--- src/rtl/svo_stream_timing_if.sv ---
// AXI-style pixel stream between the pixel generator and the raster timing block.
// tuser marks the first pixel of a frame.
interface svo_stream_timing_if #(
    parameter int BPP = 24
) ();
    logic           tvalid;
    logic           tready;
    logic [BPP-1:0] tdata;
    logic           tuser;

    modport master (output tvalid, output tdata, output tuser, input tready);
    modport slave  (input tvalid, input tdata, input tuser, output tready);
endinterface

--- src/rtl/svo_stream_timing.sv ---
// Turns an AXI-style pixel stream into a timed raster (hsync/vsync/de/rgb).
// Free-running H/V counters, a small pixel FIFO and a frame-lock FSM that re-locks on errors.
module svo_stream_timing #(
    parameter int BPP        = 24,
    parameter int H_ACTIVE   = 640,
    parameter int H_FP       = 16,
    parameter int H_SYNC     = 96,
    parameter int H_BP       = 48,
    parameter int V_ACTIVE   = 480,
    parameter int V_FP       = 10,
    parameter int V_SYNC     = 2,
    parameter int V_BP       = 33,
    parameter bit HSYNC_POL  = 1'b0,
    parameter bit VSYNC_POL  = 1'b0,
    parameter int FIFO_DEPTH = 4
) (
    input  logic                 clk,
    input  logic                 reset,
    svo_stream_timing_if.slave   in_axis,
    output logic                 out_hsync,
    output logic                 out_vsync,
    output logic                 out_de,
    output logic [BPP-1:0]       out_rgb,
    output logic                 locked,
    output logic                 underflow,
    output logic                 resync_err
);

    localparam int H_TOTAL = H_ACTIVE + H_FP + H_SYNC + H_BP;
    localparam int V_TOTAL = V_ACTIVE + V_FP + V_SYNC + V_BP;
    localparam int HW      = $clog2(H_TOTAL + 1);
    localparam int VW      = $clog2(V_TOTAL + 1);
    localparam int AW      = $clog2(FIFO_DEPTH);

    localparam logic [HW-1:0] H_ACT_END  = HW'(H_ACTIVE);
    localparam logic [HW-1:0] H_SYNC_BEG = HW'(H_ACTIVE + H_FP);
    localparam logic [HW-1:0] H_SYNC_END = HW'(H_ACTIVE + H_FP + H_SYNC);
    localparam logic [HW-1:0] H_LAST     = HW'(H_TOTAL - 1);
    localparam logic [VW-1:0] V_ACT_END  = VW'(V_ACTIVE);
    localparam logic [VW-1:0] V_SYNC_BEG = VW'(V_ACTIVE + V_FP);
    localparam logic [VW-1:0] V_SYNC_END = VW'(V_ACTIVE + V_FP + V_SYNC);
    localparam logic [VW-1:0] V_LAST     = VW'(V_TOTAL - 1);
    localparam logic [AW:0]   FIFO_FULL  = (AW + 1)'(FIFO_DEPTH);

    localparam logic [1:0] ST_SYNC  = 2'd0;
    localparam logic [1:0] ST_ARMED = 2'd1;
    localparam logic [1:0] ST_RUN   = 2'd2;

    logic [HW-1:0] hcnt;
    logic [VW-1:0] vcnt;
    logic [1:0]    state;
    logic [1:0]    next_state;

    logic [BPP:0]  mem [FIFO_DEPTH];
    logic [AW-1:0] wr_ptr;
    logic [AW-1:0] rd_ptr;
    logic [AW:0]   count;
    logic [BPP:0]  head;

    logic active;
    logic origin;
    logic hs;
    logic vs;
    logic full;
    logic empty;
    logic consume;
    logic starve;
    logic misalign;
    logic pop;
    logic flush;
    logic ready;
    logic fire;
    logic push;

    assign in_axis.tready = ready;

    // A pixel is due at every active position in RUN, and at the origin while ARMED.
    always_comb begin
        active     = (hcnt < H_ACT_END) && (vcnt < V_ACT_END);
        origin     = (hcnt == '0) && (vcnt == '0);
        hs         = (hcnt >= H_SYNC_BEG) && (hcnt < H_SYNC_END);
        vs         = (vcnt >= V_SYNC_BEG) && (vcnt < V_SYNC_END);
        full       = (count == FIFO_FULL);
        empty      = (count == '0);
        head       = mem[rd_ptr];
        consume    = ((state == ST_RUN) && active) || ((state == ST_ARMED) && origin);
        starve     = consume && empty;
        misalign   = consume && !empty && (head[BPP] != origin);
        pop        = consume && !empty && !misalign;
        flush      = starve || misalign;
        ready      = (state == ST_SYNC) ? 1'b1 : (!full || pop);
        fire       = in_axis.tvalid && ready;
        push       = fire && !flush && ((state != ST_SYNC) || in_axis.tuser);
        next_state = state;
        if (flush) begin
            next_state = ST_SYNC;
        end else if ((state == ST_SYNC) && fire && in_axis.tuser) begin
            next_state = ST_ARMED;
        end else if ((state == ST_ARMED) && pop) begin
            next_state = ST_RUN;
        end
    end

    always_ff @(posedge clk) begin
        if (reset) begin
            hcnt <= '0;
            vcnt <= '0;
        end else if (hcnt == H_LAST) begin
            hcnt <= '0;
            vcnt <= (vcnt == V_LAST) ? '0 : vcnt + 1'b1;
        end else begin
            hcnt <= hcnt + 1'b1;
        end
    end

    always_ff @(posedge clk) begin
        if (push) begin
            mem[wr_ptr] <= {in_axis.tuser, in_axis.tdata};
        end
    end

    // A flush drops everything, including a beat accepted in the same cycle.
    always_ff @(posedge clk) begin
        if (reset || flush) begin
            wr_ptr <= '0;
            rd_ptr <= '0;
            count  <= '0;
        end else begin
            if (push) begin
                wr_ptr <= wr_ptr + 1'b1;
            end
            if (pop) begin
                rd_ptr <= rd_ptr + 1'b1;
            end
            case ({push, pop})
                2'b10:   count <= count + 1'b1;
                2'b01:   count <= count - 1'b1;
                default: count <= count;
            endcase
        end
    end

    always_ff @(posedge clk) begin
        if (reset) begin
            state      <= ST_SYNC;
            out_de     <= 1'b0;
            out_rgb    <= '0;
            out_hsync  <= ~HSYNC_POL;
            out_vsync  <= ~VSYNC_POL;
            locked     <= 1'b0;
            underflow  <= 1'b0;
            resync_err <= 1'b0;
        end else begin
            state      <= next_state;
            out_de     <= active;
            out_rgb    <= pop ? head[BPP-1:0] : '0;
            out_hsync  <= hs ? HSYNC_POL : ~HSYNC_POL;
            out_vsync  <= vs ? VSYNC_POL : ~VSYNC_POL;
            locked     <= (next_state == ST_RUN);
            underflow  <= starve;
            resync_err <= misalign;
        end
    end

endmodule
--- src/flat_wrapper.sv ---
// flat-port wrapper written by rule: the top's interface ports become plain ports
module svo_stream_timing_flat 
#(
    parameter int BPP        = 24,
    parameter int H_ACTIVE   = 640,
    parameter int H_FP       = 16,
    parameter int H_SYNC     = 96,
    parameter int H_BP       = 48,
    parameter int V_ACTIVE   = 480,
    parameter int V_FP       = 10,
    parameter int V_SYNC     = 2,
    parameter int V_BP       = 33,
    parameter bit HSYNC_POL  = 1'b0,
    parameter bit VSYNC_POL  = 1'b0,
    parameter int FIFO_DEPTH = 4
)
  (clk, reset, out_hsync, out_vsync, out_de, out_rgb, locked, underflow, resync_err, in_axis_tvalid, in_axis_tdata, in_axis_tuser, in_axis_tready);
  svo_stream_timing_if #(.BPP(BPP)) in_axis_i ();
  input  logic clk;
  input  logic reset;
  output logic out_hsync;
  output logic out_vsync;
  output logic out_de;
  output logic [BPP-1:0] out_rgb;
  output logic locked;
  output logic underflow;
  output logic resync_err;
  input wire logic [$bits(in_axis_i.tvalid)-1:0] in_axis_tvalid;
  input wire logic [$bits(in_axis_i.tdata)-1:0] in_axis_tdata;
  input wire logic [$bits(in_axis_i.tuser)-1:0] in_axis_tuser;
  output wire logic [$bits(in_axis_i.tready)-1:0] in_axis_tready;
  assign in_axis_i.tvalid = in_axis_tvalid;
  assign in_axis_i.tdata = in_axis_tdata;
  assign in_axis_i.tuser = in_axis_tuser;
  assign in_axis_tready = in_axis_i.tready;
  svo_stream_timing #(.BPP(BPP), .H_ACTIVE(H_ACTIVE), .H_FP(H_FP), .H_SYNC(H_SYNC), .H_BP(H_BP), .V_ACTIVE(V_ACTIVE), .V_FP(V_FP), .V_SYNC(V_SYNC), .V_BP(V_BP), .HSYNC_POL(HSYNC_POL), .VSYNC_POL(VSYNC_POL), .FIFO_DEPTH(FIFO_DEPTH)) u_core (.clk(clk), .reset(reset), .in_axis(in_axis_i), .out_hsync(out_hsync), .out_vsync(out_vsync), .out_de(out_de), .out_rgb(out_rgb), .locked(locked), .underflow(underflow), .resync_err(resync_err));
endmodule
--- config.mk ---
export PLATFORM = ihp-sg13g2
export DESIGN_NAME = svo_stream_timing_flat
export DESIGN_NICKNAME = d
export VERILOG_FILES = /design/src/rtl/svo_stream_timing_if.sv /design/src/rtl/svo_stream_timing.sv /design/src/flat_wrapper.sv
export SDC_FILE = /design/constraint.sdc
export NUM_CORES = 1
export LEC_CHECK = 0
export BUFFER_PORTS_ARGS = -buffer_cell sg13g2_buf_2
export CORE_MARGIN = 20
export CORE_UTILIZATION = 35
export DETAILED_ROUTE_END_ITERATION = 10
export HOLD_SLACK_MARGIN = 0.02
export PLACE_DENSITY_LB_ADDON = 0.08
export SLEW_MARGIN = 5
export SYNTH_ARGS = -nofsm -noshare
export SYNTH_HDL_FRONTEND = slang
export SYNTH_SLANG_ARGS = --single-unit
--- constraint.sdc ---
create_clock -name clk -period 3.55 [get_ports clk]
set_clock_uncertainty 0.1 [all_clocks]
set_input_delay 0.1775 -clock clk [delete_from_list [all_inputs] [get_ports clk]]
set_output_delay 0.1775 -clock clk [all_outputs]
set_load 0.03 [all_outputs]
==> impl_metrics.json, run 1 <==
{
  "status": "finished, violations left",
  "violations": "fanout limit",
  "regArea_mm2": 0.00789,
  "grt-ovfl-total": 0,
  "crit_type": "flop to flop",
  "crit_buf_inv": 3,
  "critPathLaunch": "u_core.vcnt[5]",
  "synth_cell_types": 35,
  "p_per_area_mw_per_mm2": 322,
  "rsz0062_at_grt": "false",
  "dp_hpwl_mm": 16.2,
  "drv_cap": 0,
  "rows": 50,
  "wl_mm": 22.1,
  "area_growth_pct": 25.2,
  "antenna_found_initial": 0,
  "min_period_ns": 2.29,
  "critPathCapture": "u_core.mem[2][12]",
  "final_layout_size_suffix_gt1_share_pct": 14.3,
  "yosys.area.top_type": "dfrbpq_1",
  "route.vias.total": 4556,
  "ctsResizeCount": 0,
  "slowest_stage": "nand4_1",
  "dp_cells": 746,
  "cts_max_path_buffers": 3,
  "cts_tree": "done",
  "core_area_mm2": 0.0368,
  "drv_fanout": 1,
  "dr.first_iter.drc_count": 164,
  "synth_top_cells_by_area": "dfrbpq_1, mux2_1, mux4_1, and2_1, nor2_1",
  "grt_pass1_vias": 5071,
  "synthesis.area_per_instance_um2": 24.7,
  "io_pins": 59,
  "required_ns": 3.71,
  "htreeDepth": 5,
  "cts_made_buffers": 49,
  "r2r-end": "u_core.mem[2][12]",
  "r2r_start": "u_core.vcnt[5]",
  "insertion_delay_ns": 0.38,
  "slew_headroom_pct": 82.2,
  "postCtsSetupBuffers": 0,
  "die_w_um": 235,
  "start_kind": "flop",
  "slowest_delay_ns": 0.42,
  "p_leak_nw": 1370,
  "firstDrtPassIters": 4,
  "n_antenna_cell": 0,
  "die_y_um": 235,
  "dr_wl_metal4_um": 165,
  "drtAntennaViolNets": 0,
  "root_buffer": "buf_8",
  "postSynthCellCount": 540,
  "yosys_warnings": 1,
  "yosysTopAreaCellShare_pct": 59.2,
  "clk_pin_slew_ns": 0.02,
  "fillers": 2123,
  "max_freq_mhz": 436,
  "cp_max_fo": 6,
  "reg2regPathDepth": 9,
  "grt_pass1_wl_mm": 34.7,
  "netlist_area_mm2": 0.0133,
  "final_core_util_pct": 45.3,
  "start_util_pct": 36.2,
  "path_depth": 9,
  "dr_wl_metal3_mm": 9.89,
  "io_buffers": 58,
  "routedWlPerCell_um": 26.8,
  "fin_crit_sh_pct": 64.6,
  "ys_ff_latch": 161,
  "path_cells": "or4_1, nor4_2, nand2_2, a21oi_2, buf_1, nand4_1, buf_1, buf_1, mux2_1",
  "crit_top_cell": "buf_1",
  "vdd_drop_max_uv": 3710,
  "track_usage_pct": 5.46,
  "setup_viol": 0,
  "grt_max_degree": 17,
  "endpoint_kind": "flop",
  "via_per_inst": 5.53,
  "finalHoldViolCount": 0,
  "seq_area_frac_synth_pct": 59.2,
  "final_nets": 853,
  "reg2reg_setup_slack_ns": 1.26,
  "slew_viol_final": 0,
  "multi_input_area_mm2": 0.00488,
  "die-area_mm2": 0.0553,
  "tightest_slew_ns": 0.447,
  "clock_sinks": 161,
  "crit_arrival_ns": 2.45,
  "worstHoldPathType": "flop to flop",
  "fin_cells": 824,
  "tns_ns": 0,
  "drc": 0,
  "gp_congestion": 0.470,
  "crit_family": "simple AND/OR/NAND/NOR gates",
  "n_tap_cell": 0,
  "metal2_length_mm": 12.0
}
report_power, final:
group	switching, mW	internal [mW]
combinational	0.158	0.279
clock	0.587	1.34
sequential	0.116	2.90
total	0.861	4.52
worst min-delay path by stage:
stage | from | endpoint | slack, ns | depth (start not counted)
floorplan | u_core.vcnt[1] | u_core.out_vsync | 0.18 | 1
global placement | u_core.mem[1][17] | u_core.mem[1][17] | 0.21 | 1
CTS | u_core.mem[2][16] | u_core.mem[2][16] | 0.22 | 1
global route | u_core.mem[1][22] | u_core.mem[1][22] | 0.23 | 1
finish | u_core.mem[2][16] | u_core.mem[2][16] | 0.21 | 1
detailed placement | u_core.mem[1][18] | u_core.mem[1][18] | 0.21 | 1
worst register-to-register path, stage delays in order, from the launching register on:
cell	delay [ns]
dfrbpq_1	0.22
or4_1	0.27
nor4_2	0.21
nand2_2	0.10
a21oi_2	0.11
buf_1	0.15
nand4_1	0.42
buf_1	0.25
buf_1	0.19
mux2_1	0.17
Yosys cell counts:
| master | n |
|---|---|
| and2_1 | 29 |
| buf_8 | 10 |
| or4_1 | 3 |
| nand2_1 | 18 |
| o21ai_1 | 5 |
| inv_1 | 8 |
| a21o_1 | 4 |
| nand2b_1 | 4 |
| nor4_1 | 3 |
| nor2_1 | 35 |
| nor4_2 | 5 |
| and3_1 | 2 |
| nand2_2 | 1 |
| nand4_1 | 10 |
| buf_4 | 3 |
| nor2b_1 | 6 |
| tiehi | 1 |
| buf_2 | 12 |
| nand3b_1 | 4 |
| dfrbpq_1 | 161 |
| a21oi_2 | 2 |
| xnor2_1 | 13 |
| mux2_1 | 102 |
| xor2_1 | 8 |
| nand3_1 | 17 |
| a22oi_1 | 2 |
| a21oi_1 | 9 |
| nor3_2 | 3 |
| nor3_1 | 5 |
| and4_1 | 5 |
| or3_1 | 2 |
| buf_1 | 16 |
| or2_1 | 4 |
| a221oi_1 | 3 |
| mux4_1 | 25 |
area by class of cell:
cell class,count,share of cell area [%]
clock inverters,1,0.0326
repair buffers,115,7.16
tie cells,161,7.00
inverters,8,0.261
multi-input cells,329,29.3
clock buffers,49,9.01
flip-flops and latches,161,47.3
placed cells by master (no fill, tap or decap), types with 3 or more instances in the layout:
cell           instances
nor3_2                 3
a221oi_1               3
nand4_1               10
nand3_1               17
or2_1                  4
a21oi_1                9
tiehi                161
o21ai_1                5
xnor2_1               13
nor4_1                 3
nor4_2                 5
mux2_1               102
and2_1                29
inv_1                  9
or4_1                  3
xor2_1                 8
nand2b_1               4
nand3b_1               4
nor2b_1                6
nor3_1                 5
mux4_1                25
and4_1                 5
nand2_1               18
buf_16                16
nor2_1                35
dfrbpq_1             161
buf_8                 33
buf_1                 29
buf_2                 58
dlygate4sd3_1         28
a21o_1                 4
cell families after synthesis:
group	Yosys count	synth area share (%)
AND/OR/NAND/NOR	156	11.3
other	1	0.0545
AO/OA/AOI/OAI	25	2.04
flip-flops	161	59.2
XOR/XNOR	21	2.29
multiplexers	127	21.0
buffers and inverters	49	4.11
stage by stage:
step           hold slack, ns  power, mW  instance area [um2]  setup WS, ns
6_report                0.214       5.38                16700          1.26
5_1_grt                 0.226       5.57                16700          1.09
4_1_cts                 0.218       5.42                16700          1.19
3_5_place_dp            0.209       3.46                14700          1.21
3_3_place_gp            0.209       3.45                14700          1.18
2_1_floorplan           0.176       3.35                14500          1.89
metal layers:
layer   vias up  track usage (%)  share of wire, %
Metal5        -                0             0.023
Metal2     2028             13.5                54
Metal3       40             8.81                45
Metal4        2                0              0.75
Metal1     2486                -                 -
flip-flops by register name, indices dropped and copies added, names as in the netlist, 2 cells and up, named ones only:
register and count:
u_core.mem 100, u_core.out_rgb 24, u_core.hcnt 10, u_core.vcnt 10
u_core.count 3, u_core.rd_ptr 2, u_core.state 2, u_core.wr_ptr 2
timing repair:
action	CTS	global route
hold endpoints to repair	105	0
setup endpoints to repair	0	0
hold buffers	28	0
No activity file was read; power rests on OpenSTA's default activity.
==> inputs of run 2 (changes only) <==
==> constraint.sdc (replaced) <==
create_clock -name clk -period 2.21 [get_ports clk]
set_clock_uncertainty 0.1 [all_clocks]
set_input_delay 0.1105 -clock clk [delete_from_list [all_inputs] [get_ports clk]]
set_output_delay 0.1105 -clock clk [all_outputs]
set_load 0.03 [all_outputs]
==> impl_metrics.json, run 2 (synthesis results as in run 1) <==
{
  "hold_start": "reset",
  "drc": 0,
  "status": "finished, violations left",
  "via_per_inst": 5.41,
  "final_layout_size_suffix_gt1_share_pct": 15.5,
  "antenna_found_initial": 0,
  "tightest_slew_ns": 0.429,
  "tns_ns": 0,
  "dp_hpwl_mm": 16.0,
  "comb_power_share_pct": 8.1,
  "finalHoldViolCount": 0,
  "track_usage_pct": 5.47,
  "grt_pass1_wl_mm": 34.6,
  "n_antenna_cell": 0,
  "holdPathStages": 3,
  "p_seq_share_pct": 56.1,
  "power_frac_clock_pct": 35.8,
  "slew_headroom_pct": 82.9,
  "r2r-end": "u_core.mem[2][10]",
  "vdd_drop_max_uv": 6880,
  "holdPathEnd": "u_core.hcnt[4]",
  "largest_registers": "u_core.mem x100, u_core.out_rgb x24",
  "core_area_mm2": 0.0368,
  "rsz0062_at_grt": "false",
  "clock_sinks": 161,
  "power.switching_mw": 1.38,
  "io_pins": 59,
  "io_buffers": 58,
  "crit_type": "flop to flop",
  "route.vias.total": 4528,
  "worstHoldPathType": "input pin to flop",
  "routedWlPerCell_um": 26.3,
  "grt_max_degree": 17,
  "drv_cap": 0,
  "die_y_um": 235,
  "cp_max_fo": 8,
  "clk_pin_slew_ns": 0.03,
  "cts_tree": "done",
  "cts_max_path_buffers": 3,
  "die-area_mm2": 0.0553,
  "switching_share_pct": 15.9,
  "root_buffer": "buf_8",
  "fin_crit_sh_pct": 90.9,
  "p_leak_nw": 1360,
  "layout_common_cells": "dfrbpq_1, tiehi, mux2_1",
  "grt_pass1_vias": 5151,
  "final_nets": 866,
  "min_period_ns": 2.01,
  "p_int_mw": 7.26,
  "violations": "fanout limit",
  "drtAntennaViolNets": 0,
  "htreeDepth": 5,
  "rows": 50,
  "firstDrtPassIters": 4,
  "gp_congestion": 0.471,
  "drv_fanout": 1,
  "critPathLaunch": "u_core.vcnt[5]",
  "largest_register_ffs": 100,
  "cts_made_buffers": 49,
  "reg2regPathDepth": 9,
  "slew_viol_final": 0,
  "endpoint_kind": "flop",
  "wl_mm": 22.0,
  "insertion_delay_ns": 0.37,
  "reg2reg_setup_slack_ns": 0.20,
  "regMostFlops": "u_core.mem",
  "p_per_area_mw_per_mm2": 514,
  "die_w_um": 235,
  "fillers": 2120,
  "start_util_pct": 36.2,
  "dr.first_iter.drc_count": 157,
  "n_tap_cell": 0,
  "dr_wl_metal3_mm": 9.66,
  "required_ns": 2.36,
  "max_freq_mhz": 498,
  "r2r_start": "u_core.vcnt[5]",
  "area_growth_pct": 26.2,
  "crit_arrival_ns": 2.16,
  "dr_wl_metal4_um": 145,
  "metal2_length_mm": 12.2,
  "setup_viol": 0,
  "start_kind": "flop",
  "finalPower_mw": 8.64,
  "grt-ovfl-total": 0
}
## run 2: per-layer routing
metal	GRT usage, %	vias to the layer above	share of wire, %
Metal1	-	2508	-
Metal2	13.4	1990	55
Metal3	8.95	30	44
Metal4	0	0	0.66
Metal5	0	-	0
## run 2: power groups by stage
| stage | Combinational [mW] | Sequential [mW] | Clock, mW |
|---|---|---|---|
| finish | 0.700 | 4.85 | 3.10 |
| global route | 0.771 | 4.89 | 3.28 |
| CTS | 0.700 | 4.86 | 3.15 |
| detailed placement | 0.659 | 4.89 | 0 |
| global placement | 0.651 | 4.88 | 0 |
| floorplan | 0.568 | 4.82 | 0 |
## run 2: final cells by class
type                       count  area, um2  area share, %
clock buffer                  49       1500           8.94
tie                          161       1170           6.95
multi-input combinational    329       4880           29.0
sequential                   161       7890           46.9
clock inverter                 1       5.44         0.0324
timing repair buffer         128       1330           7.89
inverter                       8       43.5          0.259
## run 2: through the flow
step	instances	area, um2	utilization, %	setup WS (ns)	hold slack, ns
after floorplan	700	14500	-	0.552	0.130
after global placement	755	14800	40.2	0.132	0.189
after detailed placement	755	14800	40.2	0.0785	0.188
after CTS	833	16800	45.6	0.0789	0.167
after global routing	837	16800	45.7	0.0453	0.175
final	837	16800	45.7	0.202	0.181
## run 2: critical path, cell delays in order (launching register included)
cell and delay, ns:
dfrbpq_1 0.22, or4_1 0.27, nor4_2 0.21, nand2_2 0.11
a21oi_2 0.08, buf_1 0.17, nand4_1 0.19, buf_2 0.20
buf_2 0.17, mux2_1 0.16
## run 2: repair_timing
action / CTS / global route
setup buffers: 0 / 4
setup endpoints to repair: 0 / 22
gates resized for setup: 0 / 0
endpoints found under the hold margin: 110 / 0
hold buffers: 28 / 0
## run 2: how the worst max path moves through the flow
stage	end	slack (ns)	depth (start not counted)
after floorplan	u_core.mem[3][10]	0.55	9
after global placement	u_core.mem[0][1]	0.13	7
after detailed placement	u_core.mem[0][7]	0.08	7
after CTS	u_core.mem[0][23]	0.08	7
after global routing	u_core.mem[1][6]	0.05	8
final	u_core.mem[2][10]	0.20	9
==> inputs of run 3 (changes only) <==
==> constraint.sdc (replaced) <==
create_clock -name clk -period 1.8 [get_ports clk]
set_clock_uncertainty 0.1 [all_clocks]
set_input_delay 0.09 -clock clk [delete_from_list [all_inputs] [get_ports clk]]
set_output_delay 0.09 -clock clk [all_outputs]
set_load 0.03 [all_outputs]
==> impl_metrics.json, run 3 (synthesis results as in run 1) <==
{
  "status": "finished, violations left",
  "violations": "fanout limit, setup timing",
  "metal4_usage_pct": 0.0714,
  "die_w_um": 235,
  "route.vias.total": 4789,
  "fillers": 2062,
  "endpoint_kind": "output pin",
  "p_per_area_mw_per_mm2": 610,
  "clock_sinks": 161,
  "setup_viol": 1,
  "slew_viol_final": 0,
  "crit_buf_inv": 5,
  "largest_registers": "u_core.mem x100, u_core.out_rgb x24",
  "switching_share_pct": 16.3,
  "firstDrtPassIters": 4,
  "htreeDepth": 5,
  "drc": 0,
  "cts_made_buffers": 49,
  "tightest_slew_ns": 0.450,
  "fin_crit_sh_pct": 103,
  "gp_congestion": 0.470,
  "max_freq_mhz": 541,
  "hold_start": "reset",
  "p_int_mw": 8.98,
  "wl_mm": 23.1,
  "regMostFlops": "u_core.mem",
  "via_per_inst": 5.40,
  "core_area_mm2": 0.0368,
  "required_ns": 1.61,
  "busiest_layer": "Metal2",
  "cts_max_path_buffers": 3,
  "r2r_start": "u_core.vcnt[5]",
  "start_util_pct": 36.2,
  "holdPathEnd": "u_core.hcnt[3]",
  "power.switching_mw": 1.74,
  "min_period_ns": 1.85,
  "grt-ovfl-total": 0,
  "path_cells": "o21ai_1, buf_2, and4_1, buf_2, a22oi_1, buf_2, nor4_2, buf_1, or2_1, buf_8",
  "p_seq_share_pct": 55.5,
  "worstHoldPathType": "input pin to flop",
  "crit_arrival_ns": 1.66,
  "drtAntennaViolNets": 0,
  "grt_pass1_wl_mm": 35.7,
  "crit_top_cell": "buf_2",
  "reg2reg_setup_slack_ns": 0.02,
  "crit_family": "buffers and inverters",
  "dp_hpwl_mm": 16.5,
  "largest_register_ffs": 100,
  "io_buffers": 58,
  "grt_max_degree": 17,
  "n_antenna_cell": 0,
  "final_layout_size_suffix_gt1_share_pct": 17.7,
  "reg2regPathDepth": 10,
  "drv_fanout": 1,
  "insertion_delay_ns": 0.37,
  "finalHoldViolCount": 0,
  "placed_area_mm2": 0.0152,
  "hold_ws_ns": 0.189,
  "power_frac_clock_pct": 35.7,
  "track_usage_pct": 5.67,
  "fin_area_mm2": 0.0176,
  "clk_pin_slew_ns": 0.03,
  "globalRoutemetal2Util_pct": 13.7,
  "routedWlPerCell_um": 26.0,
  "vdd_drop_max_uv": 32900,
  "drv_cap": 0,
  "comb_power_share_pct": 8.8,
  "slew_headroom_pct": 82.1,
  "area_growth_pct": 31.9,
  "use_metal3_pct": 9.33,
  "holdPathStages": 3,
  "cp_max_fo": 3,
  "antenna_found_initial": 0,
  "die_y_um": 235,
  "layout_common_cells": "tiehi, dfrbpq_1, mux2_1",
  "die-area_mm2": 0.0553,
  "io_pins": 59,
  "setup_ws_ns": -0.0479,
  "n_tap_cell": 0,
  "slowest_delay_ns": 0.19,
  "final_nets": 916,
  "dr.first_iter.drc_count": 138,
  "grt_pass1_vias": 5288,
  "cts_tree": "done",
  "start_kind": "flop",
  "r2r-end": "u_core.mem[0][14]",
  "slowest_stage": "dfrbpq_2",
  "rsz0062_at_grt": "true",
  "crit_type": "flop to output pin",
  "rows": 50,
  "root_buffer": "buf_8",
  "p_leak_nw": 1330,
  "final_common_cell": "tiehi"
}
## run 3: metrics by stage
step | std cells | util [%] | setup WS (ns) | total power [mW] | setup TNS, ns
5_1_grt | 887 | 47.7 | -0.161 | 11.1 | -1.91
4_1_cts | 872 | 47.1 | -0.000279 | 10.8 | -0.000279
2_1_floorplan | 700 | - | 0.142 | 6.61 | 0
3_5_place_dp | 779 | 41.4 | 0.0123 | 6.86 | 0
3_3_place_gp | 779 | 41.4 | -0.0230 | 6.83 | -0.0879
6_report | 887 | 47.7 | -0.0479 | 10.7 | -0.0479
## run 3: cell type report
class | count | area (um2) | area share [%]
Sequential cell | 161 | 7900 | 44.9
Multi-Input combinational cell | 329 | 4890 | 27.8
Inverter | 8 | 43.5 | 0.248
Tie cell | 161 | 1170 | 6.65
Timing Repair Buffer | 178 | 2070 | 11.8
Clock inverter | 1 | 5.44 | 0.0310
Clock buffer | 49 | 1500 | 8.56
## run 3: power groups by stage
stage | Sequential, mW | Combinational [mW] | Clock [mW]
floorplan | 5.91 | 0.697 | 0
global placement | 5.99 | 0.844 | 0
detailed placement | 6.00 | 0.859 | 0
CTS | 5.96 | 0.922 | 3.89
global route | 6.00 | 1.03 | 4.06
finish | 5.95 | 0.942 | 3.83
## run 3: worst max-delay path by stage
stage / startpoint / to / slack [ns] / cells after the start
3_5_place_dp: u_core.hcnt[9] / u_core.mem[0][14] / 0.01 / 8
3_3_place_gp: u_core.hcnt[8] / u_core.out_rgb[7] / -0.02 / 9
2_1_floorplan: u_core.vcnt[5] / u_core.mem[3][10] / 0.14 / 9
6_report: u_core.hcnt[7] / in_axis_tready / -0.05 / 10
4_1_cts: u_core.vcnt[9] / in_axis_tready / -0.0003 / 8
5_1_grt: u_core.hcnt[7] / in_axis_tready / -0.16 / 10
## run 3: metal layers
layer,up-vias,routed length [um]
Metal5,-,0
Metal2,2137,12600
Metal1,2619,-
Metal4,0,189
Metal3,33,10300
## run 3: worst register-to-register path: cells and delay by family, from the launching register on
family                 cells  stage delay, ns
multiplexers               1            0.15
AND/OR/NAND/NOR            4            0.73
flip-flops                 1            0.18
buffers and inverters      4            0.39
AO/OA/AOI/OAI              1            0.11
## run 3: repair_timing
action | in CTS | in global routing
setup buffers | 15 | 21
pin swaps | 10 | 20
endpoints found under the hold margin | 112 | 0
endpoints found under the setup margin | 1 | 65
resized for setup | 8 | 18
hold buffers | 28 | 0
